### src/rtl/sync_fifo_pkg.sv
// Shared width helpers and default threshold constants for the threshold FIFO.
package sync_fifo_pkg;

    // Default almost-empty threshold and distance of almost-full from the top.
    localparam int AE_THRESH_DEF = 2;
    localparam int AF_MARGIN_DEF = 2;

    // Pointer width: enough bits to index DEPTH entries.
    function automatic int addr_w(input int depth);
        return (depth > 1) ? $clog2(depth) : 1;
    endfunction

    // Occupancy width: one extra bit so the value DEPTH is representable.
    function automatic int cnt_w(input int depth);
        return addr_w(depth) + 1;
    endfunction

endpackage

### src/rtl/sync_fifo_mem.sv
// DEPTH x DATA_W register array with one write port and a registered read port.
module sync_fifo_mem
    import sync_fifo_pkg::*;
#(
    parameter int DATA_W = 8,
    parameter int DEPTH  = 16
) (
    input  logic                       clk,
    input  logic                       rst_n,
    input  logic                       we,
    input  logic [addr_w(DEPTH)-1:0]   waddr,
    input  logic [DATA_W-1:0]          wdata,
    input  logic                       re,
    input  logic [addr_w(DEPTH)-1:0]   raddr,
    output logic [DATA_W-1:0]          rdata
);

    logic [DATA_W-1:0] mem [DEPTH];

    // Storage array; contents are intentionally left unreset.
    always_ff @(posedge clk) begin
        if (we) begin
            mem[waddr] <= wdata;
        end
    end

    // Read register: loads only on an accepted read, otherwise holds.
    always_ff @(posedge clk or negedge rst_n) begin
        if (!rst_n) begin
            rdata <= '0;
        end else if (re) begin
            rdata <= mem[raddr];
        end
    end

endmodule

### src/rtl/sync_fifo_thresh.sv
// Single-clock FIFO with programmable almost-full/almost-empty thresholds,
// occupancy count, synchronous flush and sticky overflow/underflow flags.
module sync_fifo_thresh
    import sync_fifo_pkg::*;
#(
    parameter int DATA_W    = 8,
    parameter int DEPTH     = 16,
    parameter int AF_THRESH = DEPTH - AF_MARGIN_DEF,
    parameter int AE_THRESH = AE_THRESH_DEF
) (
    input  logic                      clk,
    input  logic                      rst_n,
    input  logic                      winc,
    input  logic [DATA_W-1:0]         wdata,
    input  logic                      rinc,
    output logic [DATA_W-1:0]         rdata,
    input  logic                      flush,
    input  logic                      err_clr,
    output logic                      full,
    output logic                      empty,
    output logic                      almost_full,
    output logic                      almost_empty,
    output logic [cnt_w(DEPTH)-1:0]   count,
    output logic                      overflow,
    output logic                      underflow
);

    localparam int ADDR_W = addr_w(DEPTH);
    localparam int CNT_W  = cnt_w(DEPTH);

    localparam logic [CNT_W-1:0] DEPTH_C = CNT_W'(DEPTH);
    localparam logic [CNT_W-1:0] AF_C    = CNT_W'(AF_THRESH);
    localparam logic [CNT_W-1:0] AE_C    = CNT_W'(AE_THRESH);

    // Reject illegal configurations while elaborating.
    if (DATA_W < 1) begin : g_bad_data_w
        $fatal(1, "sync_fifo_thresh: DATA_W must be >= 1");
    end
    if (DEPTH < 2 || (DEPTH & (DEPTH - 1)) != 0) begin : g_bad_depth
        $fatal(1, "sync_fifo_thresh: DEPTH must be a power of two >= 2");
    end
    if (AF_THRESH < 1 || AF_THRESH > DEPTH) begin : g_bad_af
        $fatal(1, "sync_fifo_thresh: AF_THRESH must be in 1..DEPTH");
    end
    if (AE_THRESH < 0 || AE_THRESH > DEPTH - 1) begin : g_bad_ae
        $fatal(1, "sync_fifo_thresh: AE_THRESH must be in 0..DEPTH-1");
    end

    logic [ADDR_W-1:0] wptr;
    logic [ADDR_W-1:0] rptr;
    logic              wr_ok;
    logic              rd_ok;
    logic              ovf_set;
    logic              udf_set;

    // Status flags come straight from the registered occupancy.
    assign full         = (count == DEPTH_C);
    assign empty        = (count == '0);
    assign almost_full  = (count >= AF_C);
    assign almost_empty = (count <= AE_C);

    // A flush cycle swallows both requests, including their error side effects.
    assign wr_ok   = winc && !full  && !flush;
    assign rd_ok   = rinc && !empty && !flush;
    assign ovf_set = winc && full  && !flush;
    assign udf_set = rinc && empty && !flush;

    // Pointer and occupancy tracking; pointers wrap naturally at DEPTH.
    always_ff @(posedge clk or negedge rst_n) begin
        if (!rst_n) begin
            wptr  <= '0;
            rptr  <= '0;
            count <= '0;
        end else if (flush) begin
            wptr  <= '0;
            rptr  <= '0;
            count <= '0;
        end else begin
            if (wr_ok) begin
                wptr <= wptr + ADDR_W'(1);
            end
            if (rd_ok) begin
                rptr <= rptr + ADDR_W'(1);
            end
            case ({wr_ok, rd_ok})
                2'b10:   count <= count + CNT_W'(1);
                2'b01:   count <= count - CNT_W'(1);
                default: count <= count;
            endcase
        end
    end

    // Sticky error flags; a new error in the clearing cycle keeps the flag set.
    always_ff @(posedge clk or negedge rst_n) begin
        if (!rst_n) begin
            overflow  <= 1'b0;
            underflow <= 1'b0;
        end else begin
            if (ovf_set) begin
                overflow <= 1'b1;
            end else if (err_clr) begin
                overflow <= 1'b0;
            end
            if (udf_set) begin
                underflow <= 1'b1;
            end else if (err_clr) begin
                underflow <= 1'b0;
            end
        end
    end

    sync_fifo_mem #(
        .DATA_W (DATA_W),
        .DEPTH  (DEPTH)
    ) u_mem (
        .clk   (clk),
        .rst_n (rst_n),
        .we    (wr_ok),
        .waddr (wptr),
        .wdata (wdata),
        .re    (rd_ok),
        .raddr (rptr),
        .rdata (rdata)
    );

endmodule

### config.mk
export PLATFORM = asap7
export DESIGN_NAME = sync_fifo_thresh
export DESIGN_NICKNAME = d
export VERILOG_FILES = /design/src/rtl/sync_fifo_pkg.sv /design/src/rtl/sync_fifo_mem.sv /design/src/rtl/sync_fifo_thresh.sv
export SDC_FILE = /design/constraint.sdc
export NUM_CORES = 1
export LEC_CHECK = 0
export CORE_MARGIN = 2
export CORE_UTILIZATION = 55
export CORNER = BC
export CTS_CLUSTER_DIAMETER = 20
export DETAILED_ROUTE_END_ITERATION = 8
export DONT_BUFFER_PORTS = 1
export GPL_ROUTABILITY_DRIVEN = 0
export GPL_TIMING_DRIVEN = 0
export PLACE_DENSITY_LB_ADDON = 0.2
export SYNTH_ARGS = -nofsm -noshare
export SYNTH_HDL_FRONTEND = slang
export SYNTH_SLANG_ARGS = --single-unit
export TNS_END_PERCENT = 50
### constraint.sdc
# times in ps, capacitances in fF
create_clock -name clk -period 260 [get_ports clk]
set_clock_uncertainty 5 [all_clocks]
set_input_delay 65 -clock clk [delete_from_list [all_inputs] [get_ports clk]]
set_output_delay 65 -clock clk [all_outputs]
set_load 1 [all_outputs]
# After elaboration in Yosys (flattened, before gate mapping)
# Memories as Yosys holds them, arrays and structs flattened. A register that Yosys moved wholly into a read port is not among the register bits.
# Cells that the tools add are included.
dict set report op_classes {
  add_sub_neg 4
  n_lt_le_gt_ge 2
  n_eq_ne 3
  mux 11
  reduce_logical 18
}
# op count
set ops {}
lappend ops {{$mux W4} 4}
lappend ops {{$pmux W5 S2} 1}
lappend ops {{$add A4 B1 Y4 const B} 2}
lappend ops {{$logic_and A1 B1 Y1} 8}
lappend ops {{$reduce_bool A2 Y1} 4}
lappend ops {{$add A5 B1 Y5 const B} 1}
lappend ops {{$eq A5 B5 Y1 const B} 1}
lappend ops {{$ge A5 B4 Y1 const B} 1}
lappend ops {{$le A5 B2 Y1 const B} 1}
lappend ops {{$logic_not A5 Y1} 1}
lappend ops {{$mux W1} 5}
lappend ops {{$mux W5} 1}
lappend ops {{$sub A5 B1 Y5 const B} 1}
lappend ops {{$logic_not A1 Y1} 4}
lappend ops {{$reduce_bool A3 Y1} 1}
lappend ops {{$eq A2 B1 Y1 const B} 1}
lappend ops {{$eq A2 B2 Y1 const B} 1}
dict set report word_totals {
  reg_bits 15
  ram_bits 128
  in_bits 14
  word_cells 44
  n_memories 1
}
# name depth width read_ports rd_clocked_by_memory_dff write_ports line_no
set memory_table {}
lappend memory_table {u_mem.mem 16 8 1 1 1 sync_fifo_mem.sv:18} ;# logic [DATA_W-1:0] mem [DEPTH];

# Longest topological paths before layout
dict set report depth {
  word_depth 7
  mapped_depth 10
  depth_no_buf 9
}

# By module
# Synthesis repeated with hierarchy kept, for this count alone.
dict set report unflattened {
  cells_unflattened 815
  area_unflattened_um2 107.367
}
# module instances cells_per_inst area_per_inst_um2 seq_area_each_um2
set by_module_without_submodules {}
lappend by_module_without_submodules {sync_fifo_mem 1 701 92.189 40.357}
lappend by_module_without_submodules {sync_fifo_thresh 1 114 15.178 5.686}

# Worst setup path after synthesis
# No wires, ideal clock.
dict set report synth_timing {
  path_type {input to register}
  startpoint {input winc}
  endpoint {register count[3]}
  setup_ps 5.7
  t_arrival_ps 266.4
  required_time_ps 249.3
  slack_ps -17.1
  path_stages 9
  path_buffers 1
  cell_sequence {BUFx2 -> INVx1 -> OA211x2 -> NAND2x1 -> FAx1 -> FAx1 -> OR3x1 -> AO32x1 -> AO221x1}
}
dict set report synth_between {
  elab_chain_cells 5
}
# element line_no
set synth_rtl {}
lappend synth_rtl {{from (decl)} sync_fifo_thresh.sv:13} ;# input logic winc,
lappend synth_rtl {{$logic_and A1 B1 Y1 (*) (2 in series)} sync_fifo_thresh.sv:63} ;# assign wr_ok = winc && !full && !flush;
lappend synth_rtl {{$eq A2 B1 Y1 / $eq A2 B2 Y1 (equally long branches)} sync_fifo_thresh.sv:85} ;# case ({wr_ok, rd_ok})
lappend synth_rtl {{$pmux W5 S2} sync_fifo_thresh.sv:85}
lappend synth_rtl {{$mux W5} sync_fifo_thresh.sv:74} ;# end else if (flush) begin
lappend synth_rtl {{to (signal assigned)} sync_fifo_thresh.sv:86} ;# 2'b10: count <= count + CNT_W'(1);
lappend synth_rtl {{to (signal assigned)} sync_fifo_thresh.sv:87} ;# 2'b01: count <= count - CNT_W'(1);
lappend synth_rtl {{to (signal assigned)} sync_fifo_thresh.sv:88} ;# default: count <= count;
lappend synth_rtl {{to (decl)} sync_fifo_thresh.sv:23} ;# output logic [cnt_w(DEPTH)-1:0] count,
# Every way passes the cells marked *; elsewhere a longest branch is shown, timed or not.
# A chain may end at the register's enable or synchronous reset.

# Worst setup path after layout
dict set report layout_timing {
  startpoint {register count[3]}
  endpoint {register count[3]}
}
dict set report layout_between {
  elab_chain_cells 7
}
# element line_no
set layout_rtl {}
lappend layout_rtl {{$eq A5 B5 Y1 / $logic_not A5 Y1 (equally long branches)} {sync_fifo_thresh.sv:57, sync_fifo_thresh.sv:58}}
lappend layout_rtl {{$logic_not A1 Y1, on equally long branches} {sync_fifo_thresh.sv:63, sync_fifo_thresh.sv:64}}
lappend layout_rtl {{$logic_and A1 B1 Y1, on equally long branches (2 in series)} {sync_fifo_thresh.sv:63, sync_fifo_thresh.sv:64}}
lappend layout_rtl {{$eq A2 B1 Y1 / $eq A2 B2 Y1 (equally long branches)} sync_fifo_thresh.sv:85}
lappend layout_rtl {{$pmux W5 S2} sync_fifo_thresh.sv:85}
lappend layout_rtl {{$mux W5} sync_fifo_thresh.sv:74}
# Parallel ways exist; a longest one is shown, timed or not.

==> results.md <==
- Remaining DRCs: 0
- Worst min path class: in2reg
- Final Cycle Share: approximately 99%
- Crit path depth: 8
- Hold path depth: 2
- # fillers: 942
- Slowest stage cell on the critical path: DFFASRHQNx1
- Clock tree buffer depth: 2
- Area growth syn-to-layout: 11.3%
- Num CTS Buffers: 17
- Status: complete, no violations
- TritonCTS clock tree: built
- Flip-flop and latch count after synthesis: 151
- Post-route insts no fill: slightly below 1000
- CP endpoint kind: flop
- Die height: about 18 um
- Core ar.: 185 um^2
- Hold Violations, Final: 0
- First-pass GRT wire length: between 3000 and 4000 um
- Max cap viols: 0
- Hold Startpoint: err_clr
- IO Count: 33
- Final setup margin: between 1.5 and 2 ps
- Leakage dissipation: 73.0 nW
- Nets: just under 900
- Maximum VDD drop: between 8000 and 9000 uV
- Clock Latency Late Sink: about 63 ps
- Critical Path RT: 313 ps
- CTS root buf: BUFx4
- Final ANT Viol Nets: 0
- Routed WL per cell: 2.49 um
- Buffers & Inverters on Critical Path: 0
- Share of layout cells above drive strength 1: 25.5%
- Fin. max-slew vios: 0
- CP Data Arrival Time: ~310 ps
- Initial core utilization: 56.4%
- N_diodes: 0
- Minimum clock period: 258 ps
- Hold slack final: 5.44 ps
- Total GRT Usage: 9.03%
- Die W: 17.8 um
- Netlist Area Pre-Place: between 100 and 150 um^2
- Worst r2r src: count[3]
- Reg2reg setup slack: 2 ps
- Dpl hpwl: between 1500 and 2000 um
- Hold EP: underflow
- Final setup fails: 0
- PnR Total Power: 3.04 mW
- Pre-CTS WS: -21.8 ps
- Reg2reg path depth: 8
- Total number of vias: 7479
- Synthesized area per cell: 0.131 um^2
- IO buf count: 0
- Vias per std cell: 7.66
- Total grt overflow: 0
- Power Density: approximately 26000 mW/mm^2
- CP top delay family: simple AND/OR/NAND/NOR gates
- CP peak stage delay: around 45 ps
- H-tree depth: 4
- Total Routed Length: roughly 2400 um
- Post-synth cell types: 38
- Async set-reset flop share out of synthesis: ~15%
- Placed instance count: between 900 and 1000
- Synth warn: 1
- Area of the die: 316 um^2
- FP Rows: 50
- Pin count of the biggest net entering global routing: 24
- Unrepaired setup endpoints after global routing: true
- CP cell instances: AND4x2 > OA211x2 > NAND2x2 > FAx1 > FAx1 > OR3x1 > AO32x1 > AO221x1
- Clock sinks: 151
- DR pass1 iterations: 4
- Max FO, Critical Path: 5
- Peak Freq: 3870 MHz
- Crit Path Class: reg2reg
- Reg2reg end: count[3]
- Crit path launch type: flop
- Syn Inst Count: 798
- Slew @ Worst Pin: 88.5 ps
- Ys flop type: DFFHQNx1
- Initial DRC Count: approximately 230
- Sequential fraction of the synthesis area: roughly 44%
- Crit path top cell by count: FAx1
- Relative slew slack: a little over 70%
- Clock-pin slew on the worst setup and hold paths: between 10 and 15 ps
- Vias in the first global route: 6471
## placed cells by master, fill, tap and decap left out, types with 21 or more instances in the layout
master,netlist,layout
AO21x1,183,183
NOR2x1,131,131
DFFHQNx1,128,128
AND2x2,60,60
BUFx2,36,52
INVx1,46,45
BUFx3,23,33
NAND2x1,24,23
DFFASRHQNx1,23,23
TIEHIx1,1,23
OA211x2,21,21
## cell usage after synthesis, drive strengths merged (4+ instances only)
library cell | n | share of area, %
AO21 | 183 | 15
OA211 | 21 | 2.3
INV | 50 | 2.2
OR2 | 8 | 0.67
NOR2 | 131 | 11
DFFASRHQN | 23 | 8.4
DFFHQN | 128 | 36
AO221 | 17 | 2.4
AND4 | 21 | 2.1
AOI22 | 8 | 1.1
AND3 | 12 | 1.0
OR4 | 4 | 0.39
NAND2 | 26 | 2.3
OAI22 | 10 | 1.4
BUF | 66 | 5.4
AND2 | 60 | 5.0
OR3 | 13 | 1.1
## timing repair
| action | CTS | global route |
|---|---|---|
| setup buffers | 7 | 3 |
| endpoints found under the setup margin | 5 | 3 |
| hold buffers | 12 | 4 |
| pin swaps | 6 | 8 |
| hold endpoints to repair | 50 | 19 |
| gates resized for setup | 0 | 1 |
## worst max-delay path by stage
stage / from / slack [ps] / to
2_1_floorplan: count[1] / -7 / count[3]
3_3_place_gp: count[1] / -20 / count[3]
3_5_place_dp: count[1] / -22 / count[3]
4_1_cts: count[3] / -3 / count[3]
5_1_grt: count[3] / -4 / count[3]
6_report: count[3] / 2 / count[3]
## final cells by class
type	instances	area [um^2]	share of cell area [%]
Buffer	64	5.32	4.58
Clock buffer	23	4.64	3.99
Clock inverter	9	1.34	1.16
Inverter	50	2.32	2.00
Multi-Input combinational cell	530	50.4	43.4
Sequential cell	151	46.0	39.7
Tap cell	100	2.92	2.51
Tie cell	23	1.01	0.866
Timing Repair Buffer	26	2.10	1.81
## through the flow
stage | instance area [um^2] | TNS, ps | util [%]
after floorplan | 105 | -6.84 | -
after global placement | 108 | -25.6 | 58.5
after detailed placement | 108 | -28.4 | 58.5
after CTS | 116 | -2.76 | 62.5
after global routing | 116 | -5.73 | 62.7
final | 116 | 0 | 62.7
## flip-flops by register name, indices dropped and copies added, names as in the netlist
register / flops
count: 5
overflow: 1
rptr: 4
u_mem.mem: 128
u_mem.rdata: 8
underflow: 1
wptr: 4
## cell families (layout without fill, tap and decap cells)
logic type	count (synthesis)	after routing	synth area share [%]
compound gates	248	248	23.6
xor+xnor	1	1	0.168
fa+ha+maj	2	2	0.391
buf+inv	116	172	7.56
flops	151	151	44.1
other cells	1	23	0.0419
simple gates	279	279	24.1
## routing by layer
metal | GRT usage (%) | routed length, um
M5 | 1.93 | 51
M2 | 21.5 | 942
M7 | 0 | 0
M4 | 3.15 | 281
M6 | 0 | 0
M3 | 17.5 | 1160
## report_power, final
part | switching [mW] | leakage [nW] | internal, mW
sequential | 0.0999 | 19.1 | 1.07
combinational | 0.501 | 48.8 | 0.471
clock | 0.378 | 5.15 | 0.523
total | 0.979 | 73.0 | 2.06
Note: power is estimated with default switching activity, not from simulation.
